File: config.mk
export PLATFORM = asap7
export DESIGN_NAME = bcd_scan_ctrl
export DESIGN_NICKNAME = d
export VERILOG_FILES = /design/src/rtl/disp_pkg.sv /design/src/rtl/bcd_dec_1of10.sv /design/src/rtl/bcd_scan_ctrl.sv
export SDC_FILE = /design/constraint.sdc
export NUM_CORES = 1
export LEC_CHECK = 0
export ABC_CLOCK_PERIOD_IN_PS = 220
export BUFFER_PORTS_ARGS = -buffer_cell BUFx2_ASAP7_75t_R
export CORE_UTILIZATION = 53
export CORNER = BC
export DETAILED_ROUTE_END_ITERATION = 12
export PLACE_DENSITY_LB_ADDON = 0.15
export SYNTH_ARGS = -nofsm -noshare
export SYNTH_HDL_FRONTEND = slang
export SYNTH_SLANG_ARGS = --single-unit
File: constraint.sdc
# times in ps, capacitances in fF
create_clock -name clk -period 220 [get_ports clk]
set_clock_uncertainty 20 [all_clocks]
set_input_delay 11 -clock clk [delete_from_list [all_inputs] [get_ports clk]]
set_output_delay 11 -clock clk [all_outputs]
set_load 3 [all_outputs]
File: src/rtl/disp_pkg.sv
// Shared definitions for the BCD display scan path: scan state encoding and
// the digit / decoded-pattern widths used by the controller and the decoder.
package disp_pkg;

    typedef enum logic [1:0] {
        ST_IDLE  = 2'd0,
        ST_SCAN  = 2'd1,
        ST_BLANK = 2'd2
    } scan_state_t;

    localparam int DEC_W = 10;
    localparam int BCD_W = 4;

endpackage

File: src/rtl/bcd_dec_1of10.sv
// Combinational BCD to 1-of-10 decoder. Value k sets bit k; codes 10..15
// produce all zeros so an invalid digit simply goes dark.
module bcd_dec_1of10
    import disp_pkg::*;
(
    input  logic [BCD_W-1:0] bcd,
    output logic [DEC_W-1:0] dec
);

    // one-hot decode of legal BCD codes, dark otherwise
    always_comb begin
        dec = '0;
        if (bcd <= 4'd9) begin
            dec = DEC_W'(1) << bcd;
        end
    end

endmodule

File: src/rtl/bcd_scan_ctrl.sv
// Time-multiplexed BCD digit scan controller. A new word is accepted over a
// valid/ready port into a shadow register and only becomes visible at a
// frame boundary (or immediately while idle). Each digit is driven for DWELL
// cycles followed by one blank cycle to avoid ghosting between digits.
// Optional build macro: LEADING_ZERO_BLANK_EN -- darkens leading zero digits
// (digit 0 always shown).
//
// state    | meaning
// ---------+------------------------------------------------------------
// ST_IDLE  | outputs dark, waiting for enable; loads go straight to active
// ST_SCAN  | driving digit idx for DWELL cycles
// ST_BLANK | single dark cycle between digits; idx advances, frame commit
module bcd_scan_ctrl
    import disp_pkg::*;
#(
    parameter int N_DIGITS = 4,
    parameter int DWELL    = 1000
) (
    input  logic                      clk,
    input  logic                      rst,
    input  logic                      enable,
    input  logic                      load_valid,
    output logic                      load_ready,
    input  logic [BCD_W*N_DIGITS-1:0] load_data,
    output logic [N_DIGITS-1:0]       dig_sel,
    output logic [DEC_W-1:0]          D,
    output logic                      frame_done,
    output logic                      err
);

    localparam int CNT_W  = (DWELL > 1) ? $clog2(DWELL) : 1;
    localparam int IDX_W  = (N_DIGITS > 1) ? $clog2(N_DIGITS) : 1;
    localparam int WORD_W = BCD_W * N_DIGITS;
    localparam logic [CNT_W-1:0] CNT_LAST = CNT_W'(DWELL - 1);
    localparam logic [IDX_W-1:0] IDX_LAST = IDX_W'(N_DIGITS - 1);

    scan_state_t         state, state_nx;
    logic [WORD_W-1:0]   active, active_nx;
    logic [WORD_W-1:0]   shadow, shadow_nx;
    logic                pending, pending_nx;
    logic [IDX_W-1:0]    idx, idx_nx;
    logic [CNT_W-1:0]    cnt, cnt_nx;
    logic [N_DIGITS-1:0] dig_sel_nx;
    logic [DEC_W-1:0]    d_nx;
    logic                frame_done_nx;
    logic                err_nx;
    logic                transfer;
    logic [BCD_W-1:0]    digit_mux;
    logic [DEC_W-1:0]    dec_out;
    logic                lz_blank;

    // a pending word blocks further loads until it has been committed
    assign load_ready = ~pending;
    assign transfer   = load_valid & ~pending;

    // next-state, buffer and commit decisions
    always_comb begin
        state_nx      = state;
        active_nx     = active;
        shadow_nx     = shadow;
        pending_nx    = pending;
        idx_nx        = idx;
        cnt_nx        = cnt;
        frame_done_nx = 1'b0;

        // while scanning, loads park in the shadow until the frame wraps
        if (transfer && (state != ST_IDLE)) begin
            shadow_nx  = load_data;
            pending_nx = 1'b1;
        end

        case (state)
            ST_IDLE: begin
                // nothing is being displayed, so a new word can apply at once;
                // a word left pending by a mid-frame stop is flushed here too
                if (pending) begin
                    active_nx  = shadow;
                    pending_nx = 1'b0;
                end else if (transfer) begin
                    active_nx = load_data;
                    shadow_nx = load_data;
                end
                if (enable) begin
                    state_nx = ST_SCAN;
                    idx_nx   = '0;
                    cnt_nx   = '0;
                end
            end
            ST_SCAN: begin
                if (cnt == CNT_LAST) begin
                    state_nx      = ST_BLANK;
                    frame_done_nx = (idx == IDX_LAST);
                end else begin
                    cnt_nx = cnt + CNT_W'(1);
                end
            end
            ST_BLANK: begin
                cnt_nx = '0;
                if (idx == IDX_LAST) begin
                    idx_nx = '0;
                    if (pending) begin
                        active_nx  = shadow;
                        pending_nx = 1'b0;
                    end
                end else begin
                    idx_nx = idx + IDX_W'(1);
                end
                state_nx = enable ? ST_SCAN : ST_IDLE;
            end
            default: begin
                state_nx = ST_IDLE;
            end
        endcase
    end

    // select the digit to be shown next so the decoded pattern can be registered
    always_comb begin
        digit_mux = '0;
        for (int i = 0; i < N_DIGITS; i++) begin
            if (IDX_W'(i) == idx_nx) begin
                digit_mux = active_nx[BCD_W*i +: BCD_W];
            end
        end
    end

    bcd_dec_1of10 u_dec (
        .bcd (digit_mux),
        .dec (dec_out)
    );

    // leading-zero suppression: digit is dark if it and every digit above are zero
    always_comb begin
        lz_blank = 1'b0;
`ifdef LEADING_ZERO_BLANK_EN
        begin
            logic zero_above;
            zero_above = 1'b1;
            for (int i = N_DIGITS - 1; i >= 1; i--) begin
                zero_above = zero_above & (active_nx[BCD_W*i +: BCD_W] == '0);
                if (IDX_W'(i) == idx_nx) begin
                    lz_blank = zero_above;
                end
            end
        end
`endif
    end

    // output patterns and invalid-digit flag for the upcoming cycle
    always_comb begin
        err_nx     = 1'b0;
        dig_sel_nx = '0;
        d_nx       = '0;
        for (int i = 0; i < N_DIGITS; i++) begin
            if (active_nx[BCD_W*i +: BCD_W] > 4'd9) begin
                err_nx = 1'b1;
            end
        end
        if (state_nx == ST_SCAN) begin
            dig_sel_nx = N_DIGITS'(1) << idx_nx;
            d_nx       = lz_blank ? '0 : dec_out;
        end
    end

    // state, buffers and registered outputs
    always_ff @(posedge clk) begin
        if (rst) begin
            state      <= ST_IDLE;
            active     <= '0;
            shadow     <= '0;
            pending    <= 1'b0;
            idx        <= '0;
            cnt        <= '0;
            dig_sel    <= '0;
            D          <= '0;
            frame_done <= 1'b0;
            err        <= 1'b0;
        end else begin
            state      <= state_nx;
            active     <= active_nx;
            shadow     <= shadow_nx;
            pending    <= pending_nx;
            idx        <= idx_nx;
            cnt        <= cnt_nx;
            dig_sel    <= dig_sel_nx;
            D          <= d_nx;
            frame_done <= frame_done_nx;
            err        <= err_nx;
        end
    end

endmodule

File: asap7_excerpts/config.mk
# Excerpt of asap7/config.mk
# A value set with ?= is a default, which the design's own settings replace.
export DONT_USE_CELLS          = *x1p*_ASAP7* *xp*_ASAP7*
export DONT_USE_CELLS          += SDF* ICG*
export PLACE_DENSITY ?= 0.60
export MIN_ROUTING_LAYER       ?= M2
export MIN_CLK_ROUTING_LAYER   ?= M4
export MAX_ROUTING_LAYER       ?= M7
File: asap7_excerpts/tech.lef
# Excerpt of asap7/lef/asap7_tech_1x_201209.lef
LAYER M1
  TYPE ROUTING ;
  DIRECTION VERTICAL ;
  PITCH 0.036 ;
  WIDTH 0.018 ;
END M1
LAYER M2
  TYPE ROUTING ;
  DIRECTION HORIZONTAL ;
  WIDTH 0.018 ;
  PITCH 0.045 0.036 ;
END M2
LAYER M3
  TYPE ROUTING ;
  DIRECTION VERTICAL ;
  PITCH 0.036 ;
  WIDTH 0.018 ;
END M3
LAYER M4
  TYPE ROUTING ;
  DIRECTION HORIZONTAL ;
  PITCH 0.048 ;
  WIDTH 0.024 ;
END M4
LAYER M5
  TYPE ROUTING ;
  DIRECTION VERTICAL ;
  PITCH 0.048 ;
  WIDTH 0.024 ;
END M5
LAYER M6
  TYPE ROUTING ;
  DIRECTION HORIZONTAL ;
  PITCH 0.064 ;
  WIDTH 0.032 ;
END M6
LAYER M7
  TYPE ROUTING ;
  DIRECTION VERTICAL ;
  PITCH 0.064 ;
  WIDTH 0.032 ;
  TYPE ROUTING ;
  DIRECTION VERTICAL ;
END M7
# Excerpt of asap7/lef/asap7sc7p5t_28_R_1x_220121a.lef
SITE asap7sc7p5t
  CLASS CORE ;
  SIZE 0.054 BY 0.270 ;
END asap7sc7p5t
File: asap7_excerpts/setRC.tcl
# Excerpt of asap7/setRC.tcl
# kohm/um and fF/um, for estimates until the routed wires are extracted.
set_layer_rc -layer M2 -resistance 4.62311E-02 -capacitance 1.84542E-01
set_layer_rc -layer M3 -resistance 3.63251E-02 -capacitance 1.53955E-01
set_layer_rc -layer M4 -resistance 2.03083E-02 -capacitance 1.89434E-01
set_layer_rc -layer M5 -resistance 1.93005E-02 -capacitance 1.71593E-01
set_layer_rc -layer M6 -resistance 1.18619E-02 -capacitance 1.76146E-01
set_layer_rc -layer M7 -resistance 1.25311E-02 -capacitance 1.47030E-01
set_wire_rc -signal -resistance 3.23151E-02 -capacitance 1.73323E-01
set_wire_rc -clock -resistance 5.13971E-02 -capacitance 1.44549E-01
File: asap7_excerpts/cells.lib
/* Parts of the Liberty data used for synthesis and timing (excerpt, values as in the source). It
   holds, for a selection of cell families, the type with the most instances after synthesis of the
   first run. It also covers part of the worst setup path after layout of the first run. Some of
   that path's arcs have their delay table, with only the index points near the path's slews and
   loads. Where several tables fit an arc's edges, the slowest sets its delay; tables that set no
   delay on this path are left out. Further tables are examples, with their first few index points
   only. All files have the units and conditions of the first. Everything else is left out. */
/* asap7/lib/NLDM/asap7sc7p5t_INVBUF_RVT_FF_nldm_220122.lib.gz */
library (asap7sc7p5t_INVBUF_RVT_FF_nldm_211120) {
  delay_model : table_lookup;
  capacitive_load_unit (1,ff);
  leakage_power_unit : "1pW";
  time_unit : "1ps";
  voltage_unit : "1V";
  input_threshold_pct_fall : 50;
  input_threshold_pct_rise : 50;
  nom_temperature : 0;
  nom_voltage : 0.77;
  output_threshold_pct_fall : 50;
  output_threshold_pct_rise : 50;
  slew_lower_threshold_pct_fall : 10;
  slew_lower_threshold_pct_rise : 10;
  slew_upper_threshold_pct_fall : 90;
  slew_upper_threshold_pct_rise : 90;
  operating_conditions (PVT_0P77V_0C) {
    process : 1;
    temperature : 0;
    voltage : 0.77;
  }
  lu_table_template (delay_template_7x7_x1) {
    variable_1 : input_net_transition;
    variable_2 : total_output_net_capacitance;
  }
  cell (INVx1_ASAP7_75t_R) {
    area : 0.04374;
    leakage_power () {
      value : 32.6162;
    }
    pin (Y) {
      direction : output;
      function : "!A";
    }
    pin (A) {
      direction : input;
      capacitance : 0.683716;
      rise_capacitance : 0.683678;
      fall_capacitance : 0.683716;
    }
  }
  cell (INVx6_ASAP7_75t_R) {
    area : 0.11664;
    pin (Y) {
      direction : output;
      function : "!A";
      timing () {
        related_pin : "A";
        timing_sense : negative_unate;
        timing_type : combinational;
        cell_fall (delay_template_7x7_x1) {
          index_1 ("5, 10, 20");
          index_2 ("5.76, 11.52, 23.04");
          values ( \
            "5.25923, 7.54558, 12.1706", \
            "6.56404, 9.11547, 13.6997", \
            "8.30547, 11.6861, 16.925" \
          );
        }
      }
    }
    pin (A) {
      direction : input;
      capacitance : 3.86653;
      rise_capacitance : 3.86653;
      fall_capacitance : 3.86425;
    }
  }
}
/* asap7/lib/NLDM/asap7sc7p5t_OA_RVT_FF_nldm_211120.lib.gz */
library (asap7sc7p5t_OA_RVT_FF_nldm_211120) {
  lu_table_template (delay_template_7x7_x1) {
    variable_1 : input_net_transition;
    variable_2 : total_output_net_capacitance;
  }
  cell (OA211x2_ASAP7_75t_R) {
    area : 0.11664;
    leakage_power () {
      value : 109.87;
    }
    pin (Y) {
      direction : output;
      function : "(A1 * B * C) + (A2 * B * C)";
      timing () {
        related_pin : "B";
        timing_sense : positive_unate;
        timing_type : combinational;
        when : "(A1 * A2 * C)";
        cell_fall (delay_template_7x7_x1) {
          index_1 ("5, 10, 20");
          index_2 ("2.88, 5.76");
          values ( \
            "28.4498, 33.0229", \
            "30.0301, 34.6137", \
            "33.1619, 37.7473" \
          );
        }
      }
    }
    pin (A1) {
      direction : input;
      capacitance : 0.541166;
      rise_capacitance : 0.536639;
      fall_capacitance : 0.541166;
    }
    pin (A2) {
      direction : input;
      capacitance : 0.570419;
      rise_capacitance : 0.570067;
      fall_capacitance : 0.570419;
    }
    pin (B) {
      direction : input;
      capacitance : 0.437017;
      rise_capacitance : 0.437017;
      fall_capacitance : 0.430291;
    }
    pin (C) {
      direction : input;
      capacitance : 0.447261;
      rise_capacitance : 0.447261;
      fall_capacitance : 0.439142;
    }
  }
}
/* asap7/lib/NLDM/asap7sc7p5t_SIMPLE_RVT_FF_nldm_211120.lib.gz */
library (asap7sc7p5t_SIMPLE_RVT_FF_nldm_250407) {
  lu_table_template (delay_template_7x7) {
    variable_1 : input_net_transition;
    variable_2 : total_output_net_capacitance;
  }
  power_lut_template (power_template_7x7) {
    variable_1 : input_transition_time;
    variable_2 : total_output_net_capacitance;
  }
  cell (NAND2x1_ASAP7_75t_R) {
    area : 0.08748;
    cell_leakage_power : 73.0228;
    leakage_power () {
      value : 73.0228;
    }
    pin (Y) {
      direction : output;
      function : "(!A) + (!B)";
      internal_power () {
        related_pin : "B";
        rise_power (power_template_7x7) {
          index_1 ("5, 10");
          index_2 ("0.72, 1.44");
          values ( \
            "0.258992, 0.283162", \
            "0.236216, 0.257186" \
          );
        }
      }
    }
    pin (A) {
      direction : input;
      capacitance : 1.07898;
      rise_capacitance : 1.07898;
      fall_capacitance : 1.04531;
    }
    pin (B) {
      direction : input;
      capacitance : 1.08055;
      rise_capacitance : 1.07894;
      fall_capacitance : 1.08055;
    }
  }
  cell (NOR2x1_ASAP7_75t_R) {
    area : 0.08748;
    cell_leakage_power : 45.8729;
    leakage_power () {
      value : 45.8729;
    }
    pin (Y) {
      direction : output;
      function : "(!A * !B)";
    }
    pin (A) {
      direction : input;
      capacitance : 1.08944;
      rise_capacitance : 1.05275;
      fall_capacitance : 1.08944;
    }
    pin (B) {
      direction : input;
      capacitance : 1.10419;
      rise_capacitance : 1.10419;
      fall_capacitance : 1.10223;
    }
  }
  cell (NOR3x1_ASAP7_75t_R) {
    area : 0.16038;
    pin (Y) {
      direction : output;
      function : "(!A * !B * !C)";
      timing () {
        related_pin : "C";
        timing_sense : negative_unate;
        timing_type : combinational;
        cell_rise (delay_template_7x7) {
          index_1 ("10, 20, 40");
          index_2 ("0.72, 1.44, 2.88, 5.76");
          values ( \
            "9.84911, 11.7959, 15.6002, 23.1155", \
            "11.361, 13.5106, 17.5203, 25.0658", \
            "13.2772, 15.7221, 20.1755, 28.3482" \
          );
        }
      }
    }
    pin (A) {
      direction : input;
      capacitance : 1.43523;
      rise_capacitance : 1.43523;
      fall_capacitance : 1.43052;
    }
    pin (B) {
      direction : input;
      capacitance : 1.39649;
      rise_capacitance : 1.34722;
      fall_capacitance : 1.39649;
    }
    pin (C) {
      direction : input;
      capacitance : 1.3572;
      rise_capacitance : 1.30257;
      fall_capacitance : 1.3572;
    }
  }
  cell (OR4x1_ASAP7_75t_R) {
    area : 0.10206;
    pin (Y) {
      direction : output;
      function : "(A) + (B) + (C) + (D)";
      timing () {
        related_pin : "A";
        timing_sense : positive_unate;
        timing_type : combinational;
        cell_fall (delay_template_7x7) {
          index_1 ("5, 10, 20, 40");
          index_2 ("0.72, 1.44, 2.88, 5.76, 11.52");
          values ( \
            "21.6998, 24.5747, 29.284, 37.2037, 51.3206", \
            "22.7491, 25.6279, 30.3266, 38.2458, 52.3677", \
            "25.4538, 28.3186, 33.0125, 40.9382, 55.0602", \
            "30.3312, 33.297, 38.0753, 46.0905, 60.2347" \
          );
        }
      }
    }
    pin (A) {
      direction : input;
      capacitance : 0.65693;
      rise_capacitance : 0.65693;
      fall_capacitance : 0.65538;
    }
    pin (B) {
      direction : input;
      capacitance : 0.613645;
      rise_capacitance : 0.602144;
      fall_capacitance : 0.613645;
    }
    pin (C) {
      direction : input;
      capacitance : 0.612334;
      rise_capacitance : 0.599666;
      fall_capacitance : 0.612334;
    }
    pin (D) {
      direction : input;
      capacitance : 0.630443;
      rise_capacitance : 0.61667;
      fall_capacitance : 0.630443;
    }
  }
}
/* asap7/lib/NLDM/asap7sc7p5t_SEQ_RVT_FF_nldm_220123.lib */
library (asap7sc7p5t_SEQ_RVT_FF_nldm_220123) {
  lu_table_template (delay_template_7x7) {
    variable_1 : input_net_transition;
    variable_2 : total_output_net_capacitance;
  }
  power_lut_template (passive_power_template_7x1) {
    variable_1 : input_transition_time;
  }
  cell (DFFHQNx1_ASAP7_75t_R) {
    area : 0.2916;
    leakage_power () {
      value : 150.698;
    }
    pin (QN) {
      direction : output;
      function : "IQN";
      timing () {
        related_pin : "CLK";
        timing_sense : non_unate;
        timing_type : rising_edge;
        cell_rise (delay_template_7x7) {
          index_1 ("20, 40, 80");
          index_2 ("1.44, 2.88, 5.76");
          values ( \
            "41.225, 46.6707, 55.7888", \
            "44.9369, 50.3807, 59.4977", \
            "49.7606, 55.2055, 64.3239" \
          );
        }
      }
    }
    pin (CLK) {
      direction : input;
      capacitance : 0.52201;
      rise_capacitance : 0.517449;
      fall_capacitance : 0.52201;
      internal_power () {
        when : "(!D * !QN)";
        fall_power (passive_power_template_7x1) {
          index_1 ("5, 10, 20");
          values ( \
            "0.729938, 0.724046, 0.718802" \
          );
        }
      }
    }
    pin (D) {
      direction : input;
      capacitance : 0.62135;
      rise_capacitance : 0.62135;
      fall_capacitance : 0.619256;
    }
    ff (IQN,IQNN) {
      clocked_on : "CLK";
      next_state : "!D";
    }
  }
}
# == Yosys cells after proc, flatten, opt, wreduce, memory -nomap -nowiden ==
# Cells that the tools add are included.
# op_classes
reduce_logical,9
n_eq_ne,10
muxes,31
add_sub_neg,2
magnitude_cmp,5
n_bitwise,6
shift,2
# op_table
cell,n
2-to-1 mux 16 bit,8
case mux 16 bit (2 select lines),1
case mux 10 bit (3 select lines),1
2-to-1 mux 10 bit,2
"greater-than comparator 4 bit, second input constant",4
2-to-1 mux 4 bit,4
"adder 10 x 1 -> 10 bit, second input constant",1
"== test 10 bit, second input constant",1
"<< shifter 1 x 4 -> 10 bit, first input constant",1
2-to-1 mux 1 bit,8
2-to-1 mux 2 bit,4
case mux 2 bit (3 select lines),1
OR reduction 3 bit,2
inverter 1 bit,5
"== test 2 x 1 -> 1 bit, second input constant",2
"== test 2 bit, first input constant",2
"== test 2 bit, second input constant",2
"less-or-equal comparator 4 bit, second input constant",1
logical NOT 2 bit,2
"!= test 2 bit, second input constant",2
case mux 2 bit (2 select lines),1
"<< shifter 1 x 2 -> 4 bit, first input constant",1
AND reduction 3 bit,1
nonzero test 3 bit,1
7 further kinds,7
# totals
reg_bits,63
inputBits,20
word_cells,75
out_inout_bits,17

# == Longest topological paths before layout ==
# Gate-level depths: netlist of the first run.
# logic_depth
ltp_word,12
depth_mapped,9
ltp_nobuf,7

# == Hierarchy ==
# A second synthesis of the first run with hierarchy kept.
# hier_totals
cells_unflattened,324
hier_area_um2,43.900
# by_module_without_submodules
mod,area_per_inst_um2,seq_area_each_um2,cells_each,n_inst
bcd_scan_ctrl,42.384,18.371,306,1
bcd_dec_1of10,1.516,0.000,18,1

# == Worst setup path before layout of the first run ==
# No wires, ideal clock.
# synth_timing
path_type,reg-to-reg
startpoint,reg pending
endpoint,reg D[5]
synth_period_minus_slack_ps,255.9
required_time_ps,184.8
stages_incl_launch_ff,9
setup_time_ps,15.2
slack_ps,-35.9
arrival_ps,220.7
n_path_buf,1
cell_sequence,DFFHQNx1 -> BUFx6f -> INVx3 -> OA211x2 -> OA33x2 -> AND3x1 -> OR4x1 -> NOR3x1 -> AND3x2
# synth_via
elab_chain_len,12
elab_cells_between_ends,15
cone_classes,1 x order compare; 1 x shift; 9 x mux; 3 x bitwise; 1 x reduce/logical
# synth_rtl
item,line_no,text
start: declaration,bcd_scan_ctrl.sv:40,"logic pending, pending_nx;"
start signal: assignment,bcd_scan_ctrl.sv:181,pending <= pending_nx;
inverter 1 bit,bcd_scan_ctrl.sv:54,assign transfer = load_valid & ~pending;
AND 1 bit,bcd_scan_ctrl.sv:54,
2-to-1 mux 16 bit,bcd_scan_ctrl.sv:79,end else if (transfer) begin
2-to-1 mux 16 bit,bcd_scan_ctrl.sv:76,if (pending) begin
case mux 16 bit (2 select lines) (*),bcd_scan_ctrl.sv:72,case (state)
2-to-1 mux 4 bit (3 in a row),bcd_scan_ctrl.sv:120,if (IDX_W'(i) == idx_nx) begin
2-to-1 mux 4 bit (*),bcd_scan_ctrl.sv:120,
less-or-equal comparator 4 bit,bcd_dec_1of10.sv:13,if (bcd <= 4'd9) begin
inverter 1 bit (no line),--,
OR reduction 3 bit (no line),--,
end signal: assignment,bcd_scan_ctrl.sv:185,D <= d_nx;
end: declaration,bcd_scan_ctrl.sv:26,"output logic [DEC_W-1:0] D,"
# Mark *: on every way between the ends. The rest lies on a longest branch, timed or not.
# A chain may end at the register's enable or synchronous reset.

# == Worst setup path in the final report of the first run ==
# layout_timing
startpoint,reg state[0]
endpoint,reg D[7]
# layout_via
elab_chain_len,10
elab_cells_between_ends,22
cone_classes,1 x order compare; 6 x eq/ne; 1 x shift; 9 x mux; 2 x bitwise; 3 x reduce/logical
# layout_rtl
item,line_no,text
start: declaration,bcd_scan_ctrl.sv:37,"scan_state_t state, state_nx;"
start signal: assignment,bcd_scan_ctrl.sv:178,state <= state_nx;
== test 2 bit or logical NOT 2 bit (tied branches),bcd_scan_ctrl.sv:72,
case mux 2 bit (2 select lines),bcd_scan_ctrl.sv:72,
logical NOT 2 bit,bcd_scan_ctrl.sv:120,
2-to-1 mux 4 bit (4 in a row),bcd_scan_ctrl.sv:120,
less-or-equal comparator 4 bit,bcd_dec_1of10.sv:13,
inverter 1 bit (no line),--,
OR reduction 3 bit (no line),--,
# Several ways; a longest one is shown, not always the timed one.

# == Use of the excerpt's cells after synthesis of the first run ==
# synth_cells_by_type
cell_type,n,total_area_um2
DFFHQNx1,63,18.371
NAND2x1,35,3.062
INVx1,33,1.443
NOR2x1,22,1.925
OA211x2,21,2.449
NOR3x1,3,0.481
OR4x1,3,0.306
other types (33),148,16.680
total,328,44.717

# == Slew, load and delay along the final worst setup path of the first run ==
# Extracted parasitics: loads include the wires, and delays are computed at the effective capacitance, not at the whole load.
# layout_launch
path_type,reg-to-reg
launch_clock_arrival_ps,44.6
# layout_path_arcs
cell_type,pins,edges,input_wire_delay_ps,input_slew_ps,fanout,output_load_fF,arc_delay_ps,out_arrival_ps
DFFHQNx1,CLK to QN,rise to rise,0.0,23.0,3,3.87,50.1,94.7
BUFx6f,A to Y,rise to rise,0.4,32.5,4,7.37,19.9,115.0
INVx6,A to Y,rise to fall,0.5,11.8,7,7.15,7.0,122.5
OR4x1,A to Y,fall to fall,0.6,10.1,2,1.23,24.8,147.9
OA211x2,B to Y,fall to fall,0.1,12.9,4,3.11,31.2,179.2
AND3x1,C to Y,fall to fall,0.3,15.6,1,0.71,14.7,194.2
OR4x1,A to Y,fall to fall,0.1,6.2,3,3.21,30.2,224.5
NOR3x1,C to Y,fall to rise,0.5,23.1,4,2.82,17.7,242.7
AND3x2,C to Y,rise to rise,0.1,23.5,1,0.81,21.9,264.6
# layout_path_end
arrival_ps,264.7
required_time_ps,237.4
slack_ps,-27.3

==> flow_summary.toml, run 1 <==
[cells_and_area]
nets = 506
most-common-layout-cells = "106 x BUFx2, 60 x DFFHQNx1, 58 x BUFx3"
final_cells = 557
final_cell_area_um2 = 60.8
layout_commonest_cell = "BUFx2"
area_delta_synth_final_pct = 36.0
final_layout_size_suffix_gt1_share_pct = 57.8
nFillCells = 401
n_antenna_cell = 0

[run_status]
violations = "negative setup slack"
status = "complete, but fails checks"

[timing]
fin_crit_sh_pct = 112
slew_violations = 0
finalHoldViolCount = 0
min_period_ps = 247
slew_headroom_pct = 83.0
postLayoutSetupSlackWorst_ps = -27.3
tightestPinTransition_ps = 54.4
rsz0062_at_grt = "yes"
setup_viol = 17
whs_ps = 1.77
fmax_mhz = 4040

[worst_setup_path]
worst_path_max_delay_cell = "DFFHQNx1"
worstSetupPathType = "reg2reg"
critical_path_required_ps = 237
slowest_delay_ps = 50
arrival_ps = 265
endpoint_kind = "flip-flop"
r2r_cells = 8
cp_common_cell = "OR4x1"
crit_chain = "BUFx6f > INVx6 > OR4x1 > OA211x2 > AND3x1 > OR4x1 > NOR3x1 > AND3x2"
startpoint_type = "flip-flop"
crit_fanout = 7

[logic_synthesis]
synth_cell_type_count = 40
synth_top_area_share_pct = 41.1
seq_area_frac_synth_pct = 41.1
synth_top_area_cell = "DFFHQNx1"
netlist_instances = 328
yosys_warnings = 1
avgSynthCellArea_um2 = 0.136
synth_fp_nets = 348
synthesis.area_um2 = 44.7
synth_flop_cell = "DFFHQNx1"
synth_area_leaders = "DFFHQNx1 41%, NAND2x1 6.8%, OA211x2 5.5%"
synth_seq_cells = 63
synthArstFlopShare_pct = 0

[die]
core_um2 = 81.3
start_util_pct = 55.0
ioPinCount = 37
die_w_um = 11.2
die_h_um = 11.2
placementRows = 33
dieArea_um2 = 125

[clock_network]
clock_latency_ps = 46
cts_tree = "done"
clkSinkCount = 63
clock_tree.buffer_depth = 2
cts_root_buffer = "BUFx2"
cts_made_buffers = 9
cts-htree-levels = 3
clk_transition_reported_paths_ps = 23

[pwr]
sw_frac_of_total_pct = 25.4
clkPwrFrac_pct = 34.3
p_per_area_nw_per_um2 = 17400
p_comb_share_pct = 21.4
vdd_drop_max_mv = 5.65
fin_total_pwr_mw = 1.06
intPower_mw = 0.790
p_sw_mw = 0.269
power_frac_seq_pct = 44.3
p_leak_nw = 41.8

[detailed_routing]
wirelength_um = 928
antenna_left = 0
vias_per_cell = 6.48
drt_iter0_drc = 79
drc = 0
wire_per_inst_um = 1.67
drt-pass1-iter-count = 4
vias = 3608

[placed_design]
dpl.hpwl_um = 650
gp_congestion = 0.576
dp_cells = 475
io_buffers = 36
place_area_um2 = 53.5

[global_route]
grt_pass1_wl_um = 1530
overflow = 0
grt_start_max_net_pins = 33
first_global_vias = 3428
track_usage_pct = 9.52

[min_path]
hp-class = "in2reg"
holdPathStages = 5

[flow_run]
max_cap_viol_count = 0
[state kept, by name (all words and copies together), names as in the netlist]
signal / count
D: 10
active: 16
cnt: 10
dig_sel: 4
err: 1
frame_done: 1
idx: 2
pending: 1
shadow: 16
state: 2
[worst paths after layout]
| path | start | end | slack, ps |
|---|---|---|---|
| worst max-delay path | state[0] | D[7] | -27 |
| worst min-delay path | load_data[3] | shadow[3] | 2 |
| worst max register to register | state[0] | D[7] | -27 |
| worst min register to register | active[4] | active[4] | 27 |
[stage by stage]
stage / TNS, ps / setup WS (ps) / util (%)
6_report: -334 / -27.3 / 74.8
5_1_grt: -414 / -31.8 / 74.8
3_3_place_gp: -379 / -31.9 / 65.8
2_1_floorplan: -414 / -33.7 / -
3_5_place_dp: -393 / -32.9 / 65.8
4_1_cts: -381 / -26.2 / 74.4
[critical path, delay by kind of cell, from the launching register on]
| family | cells | cell delay [ps] |
|---|---|---|
| buffers and inverters | 2 | 27 |
| and+or+nand+nor | 5 | 109 |
| AOI/OAI and AO/OA | 1 | 31 |
| DFF | 1 | 50 |
[cell families after synthesis]
kind of cell | synth area share, %
compound gates | 23.0
xor+xnor | 0.783
buf+inv | 7.83
flops | 41.1
simple gates | 27.4
[Yosys cell counts, types with 9 or more instances]
cell type   n
DFFHQNx1   63
NAND2x1    35
INVx1      33
NOR2x1     22
OA211x2    21
AND3x1     16
AND2x2     14
OA21x2     13
AND3x2     12
AO21x1     10
OR3x1       9
[layer usage]
layer	up-vias	track usage, %	wire length (µm)
M1	1462	-	-
M2	1942	20.1	344
M3	170	19.8	475
M4	34	2.79	70
M5	0	3.54	38
M6	0	0	0
M7	-	0	0
[cell type report]
cell class                 instances  area [µm²]  share of cell area, %
tap                               66        1.92                   3.16
clock buffer                      16        1.94                   3.19
timing repair buffer             165        13.7                   22.6
inverter                          35        1.66                   2.73
sequential                        63        18.4                   30.3
multi-input combinational        212        23.2                   38.1
[power groups by stage]
stage / clock, mW / combinational [mW] / sequential [mW]
floorplan: 0 / 0.136 / 0.485
detailed placement: 0 / 0.190 / 0.486
global route: 0.379 / 0.235 / 0.470
global placement: 0 / 0.189 / 0.486
finish: 0.363 / 0.227 / 0.469
CTS: 0.363 / 0.224 / 0.469
[what timing repair did]
action,CTS,global route
hold buffers,55,4
pin swaps,12,6
setup buffers,8,1
resized for setup,11,4
hold endpoints to repair,52,4
endpoints found under the setup margin,17,30
Note: power is estimated with default switching activity, not from simulation.
==> inputs of run 2 (changes only) <==
==> constraint.sdc (replaced) <==
# times in ps, capacitances in fF
create_clock -name clk -period 220 [get_ports clk]
set_clock_uncertainty 20 [all_clocks]
set_input_delay 11 -clock clk [delete_from_list [all_inputs] [get_ports clk]]
set_output_delay 11 -clock clk [all_outputs]
set_load 1 [all_outputs]
==> run 2 against run 1 <==
  * The run still ends with negative setup slack unresolved
  * Critical path depth is 1 lower
  * Non-clock buffer count grew 6
  * Clock power shrank 19%
  * First-iteration DRC count is 25% lower
  * Critical path type unchanged
  * Largest power group unchanged
==> flow_summary.toml, run 2 (same netlist as run 1, synthesis figures left out) <==
[global_route]
grt_pass1_wl_um = 1540
grt_start_max_net_pins = 33
first_global_vias = 3481
overflow = 0
track_usage_pct = 9.56

[pwr]
p_per_area_nw_per_um2 = 16300
fin_total_pwr_mw = 0.990
vdd_drop_max_mv = 4.35
power_frac_seq_pct = 47.3
sw_frac_of_total_pct = 27.1
clkPwrFrac_pct = 29.7
intPower_mw = 0.722
p_comb_share_pct = 23.0
p_leak_nw = 41.7
p_sw_mw = 0.268

[cells_and_area]
most-common-layout-cells = "108 x BUFx2, 64 x BUFx3, 61 x DFFHQNx1"
largestRegisters = "active x16, shadow x16"
final_cells = 563
n_antenna_cell = 0
nets = 512
final_layout_size_suffix_gt1_share_pct = 57.7
finish.utilization_pct = 74.7
layout_commonest_cell = "BUFx2"
final_cell_area_um2 = 60.8
area_delta_synth_final_pct = 35.9

[timing]
tightestPinTransition_ps = 56.2
rsz0062_at_grt = "yes"
fin_crit_sh_pct = 114
min_period_ps = 251
slew_violations = 0
postLayoutSetupSlackWorst_ps = -31.1
finalHoldViolCount = 0
whs_ps = 0.616
setup_viol = 17
slew_headroom_pct = 82.4
fmax_mhz = 3980
fin_tns_setup_ps = -348

[worst_setup_path]
crit_fanout = 6
arrival_ps = 268
startpoint_type = "flip-flop"
worstSetupPathType = "reg2reg"
critical_path_required_ps = 237
endpoint_kind = "flip-flop"

[clock_network]
clock_latency_ps = 46
clk_transition_reported_paths_ps = 25
cts_root_buffer = "BUFx2"
clock_tree.buffer_depth = 2
cts-htree-levels = 3
clkSinkCount = 63
cts_tree = "done"
cts_made_buffers = 9

[detailed_routing]
vias_per_cell = 6.48
drt-pass1-iter-count = 2
wl_m4_um = 68
wire_per_inst_um = 1.65
antenna_left = 0
vias = 3646
route.m3.wl_um = 485
drt_iter0_drc = 59
wl_m2_um = 351
drc = 0
wirelength_um = 931

[placed_design]
dpl.hpwl_um = 666
gp_congestion = 0.548
dp_cells = 474
place_ws_ps = -33.7
io_buffers = 36
place_area_um2 = 53.2

[die]
placementRows = 33
die_h_um = 11.2
core_um2 = 81.3
dieArea_um2 = 125
start_util_pct = 55.0
die_w_um = 11.2
ioPinCount = 37

[run_status]
status = "complete, but fails checks"
violations = "negative setup slack"

[min_path]
hp-class = "in2reg"

[flow_run]
max_cap_viol_count = 0
-- run 2: cell type report --
class                      instances  area [µm²]
clock buffer                      14        1.34
fill                             397        20.5
inverter                          35        1.65
sequential                        63        18.4
tap                               66        1.92
clock inverter                     2       0.146
multi-input combinational        212        23.1
timing repair buffer             171        14.2
-- run 2: path summary, 6_finish.rpt --
kind                    end         start  slack, ps  depth (start not counted)
setup / recovery       D[7]      state[0]        -31                          7
hold / removal    shadow[0]  load_data[0]        0.6                          5
setup reg to reg       D[7]      state[0]        -31                          7
hold reg to reg   active[4]     active[4]         28                          2
-- run 2: routing by layer --
| layer | share of wire, % | track usage [%] |
|---|---|---|
| M4 | 7.3 | 2.27 |
| M3 | 52 | 20.6 |
| M5 | 2.8 | 3.27 |
| M2 | 38 | 20.1 |
| M6 | 0 | 0 |
| M7 | 0 | 0 |
-- run 2: repair_timing --
item                                    in CTS  in global routing
endpoints found under the setup margin      17                 23
endpoints found under the hold margin       52                  3
hold buffers                                57                  3
pin swaps                                   18                  8
setup buffers                               11                  4
resized for setup                            9                  2
cloned                                       0                  0
-- run 2: power groups by stage --
stage	Sequential (mW)	Clock, mW	Combinational, mW
floorplan	0.484	0	0.133
global placement	0.485	0	0.185
detailed placement	0.485	0	0.186
CTS	0.469	0.294	0.226
global route	0.470	0.309	0.236
finish	0.469	0.294	0.227
-- run 2: critical path, cell delays in order, from the launching register on --
cell and delay (ps):
DFFHQNx1 49, BUFx3 19, OA211x2 33, OA33x2 33
AND3x1 14, OR4x1 33, NOR3x1 18, AND3x2 22
==> inputs of run 3 (changes only) <==
--- a/config.mk
+++ b/config.mk
@@ -10,7 +10,7 @@
 export CORE_UTILIZATION = 53
 export CORNER = BC
 export DETAILED_ROUTE_END_ITERATION = 12
-export PLACE_DENSITY_LB_ADDON = 0.15
+export PLACE_DENSITY = 0.77
 export SYNTH_ARGS = -nofsm -noshare
 export SYNTH_HDL_FRONTEND = slang
 export SYNTH_SLANG_ARGS = --single-unit
==> run 3 against run 2 <==
  * Final area grew 0.86%
  * Clock-buffer cell count rose by 1
  * Via count is 2.3% higher
  * Final cell count up 1.1%
  * The flow still finishes with violations (negative setup slack)
  * Core utilization rose by 0.65 points
  * Die area did not move
  * Sequential power about the same
  * Critical path depth rose by 1
  * Fmax grew 1.6%
  * Register-to-register slack improved by 4 ps
  * Worst setup slack better by 3.9 ps
  * Critical path type unchanged
  * Power rose by 3.6%
==> flow_summary.toml, run 3 (same netlist as run 1, synthesis figures left out) <==
[flow_run]
max_cap_viol_count = 0

[die]
core_um2 = 81.3
placementRows = 33
ioPinCount = 37
dieArea_um2 = 125
die_w_um = 11.2
start_util_pct = 55.0
die_h_um = 11.2

[run_status]
status = "complete, but fails checks"
violations = "negative setup slack"

[worst_setup_path]
endpoint_kind = "flip-flop"
worstSetupPathType = "reg2reg"
arrival_ps = 265
reg2reg_from = "pending"
critical_path_required_ps = 238
crit_chain = "BUFx6f > AND3x1 > OA21x2 > AO221x1 > NOR2x1 > OR4x1 > NOR3x1 > AND3x2"
crit_fanout = 13
slowest_delay_ps = 54
startpoint_type = "flip-flop"
worst_path_max_delay_cell = "DFFHQNx2"
rrSetupSlack_ps = -27
r2r_cells = 8
worstReg2RegEnd = "D[7]"

[detailed_routing]
wire_per_inst_um = 1.70
vias_per_cell = 6.56
drt_iter0_drc = 88
routed.top_layer = "M5"
antenna_left = 0
drc = 0
drt-pass1-iter-count = 3
vias = 3730
wl_m2_um = 348
wirelength_um = 968
route.m3.wl_um = 489
wl_m4_um = 95

[clock_network]
clk_transition_reported_paths_ps = 22
clock_tree.buffer_depth = 2
cts-htree-levels = 3
clkSinkCount = 63
cts_made_buffers = 9
clock_latency_ps = 46
cts_tree = "done"
cts_root_buffer = "BUFx2"

[min_path]
hp-class = "in2reg"
holdPathStages = 4
hold_start = "load_valid"
hold_end = "pending"

[timing]
whs_ps = 2.14
setup_viol = 18
tightestPinTransition_ps = 58.9
finalHoldViolCount = 0
postLayoutSetupSlackWorst_ps = -27.2
min_period_ps = 247
rsz0062_at_grt = "yes"
slew_headroom_pct = 81.6
fin_crit_sh_pct = 112
fmax_mhz = 4050
slew_violations = 0

[cells_and_area]
final_layout_size_suffix_gt1_share_pct = 58.6
nFillCells = 400
final_cell_area_um2 = 61.3
nets = 518
finish.utilization_pct = 75.4
largestRegisters = "active x16, shadow x16"
area_delta_synth_final_pct = 37.1
most-common-layout-cells = "112 x BUFx2, 64 x BUFx3, 59 x DFFHQNx1"
n_antenna_cell = 0
layout_commonest_cell = "BUFx2"

[placed_design]
io_buffers = 36
place_ws_ps = -32.2
gp_congestion = 0.564
place_area_um2 = 53.7
dpl.hpwl_um = 654

[global_route]
grt_start_max_net_pins = 33
grt_pass1_wl_um = 1580
first_global_vias = 3500
overflow = 0
track_usage_pct = 9.85

[pwr]
p_per_area_nw_per_um2 = 16700
vdd_drop_max_mv = 5.18
p_leak_nw = 41.9
-- run 3: cell type report --
cell class                 count  area, µm²  area share (%)
clock buffer                  15       1.62            2.64
clock inverter                 1     0.0729           0.119
inverter                      35       1.65            2.69
multi-input combinational    213       23.1            37.6
sequential                    63       18.4            30.1
tap                           66       1.92            3.14
timing repair buffer         176       14.5            23.7
-- run 3: per-layer routing --
metal	global-route usage [%]	up-vias
M2	21.2	1964
M3	20.4	237
M6	0	0
M7	0	-
M5	3.14	0
M4	3.05	40
M1	-	1489
-- run 3: worst max path at each step --
stage               startpoint     end  slack (ps)  cells after the start
global route          state[0]    D[4]         -32                      8
detailed placement     pending    D[5]         -32                      8
finish                 pending    D[7]         -27                      8
global placement      state[0]    D[5]         -32                      8
floorplan               cnt[0]  cnt[7]         -29                      7
CTS                     idx[1]    D[8]         -25                      7
-- run 3: critical path: cells and delay by family (launching register included) --
| family | cells | cell delay, ps |
|---|---|---|
| AO/OA/AOI/OAI | 2 | 36 |
| buffers and inverters | 1 | 21 |
| flip-flops | 1 | 54 |
| AND/OR/NAND/NOR | 5 | 107 |
-- run 3: timing repair --
item,in CTS,in global routing
setup endpoints to repair,17,34
hold buffers,58,7
endpoints found under the hold margin,54,7
pin swaps,13,7
gates resized for setup,8,2
cloned,1,0
setup buffers,7,3
-- run 3: through the flow --
| stage | total power, mW | cells | TNS (ps) |
|---|---|---|---|
| 4_1_cts | 1.02 | 559 | -318 |
| 3_5_place_dp | 0.676 | 477 | -417 |
| 5_1_grt | 1.05 | 569 | -434 |
| 3_3_place_gp | 0.674 | 477 | -409 |
| 6_report | 1.03 | 569 | -351 |
| 2_1_floorplan | 0.618 | 328 | -356 |
-- run 3: power breakdown --
group | internal [mW] | total, mW | switching (mW) | leakage (nW)
registers | 0.457 | 0.470 | 0.0129 | 10.4
logic | 0.130 | 0.230 | 0.0997 | 30.2
clock network | 0.170 | 0.326 | 0.155 | 1.30
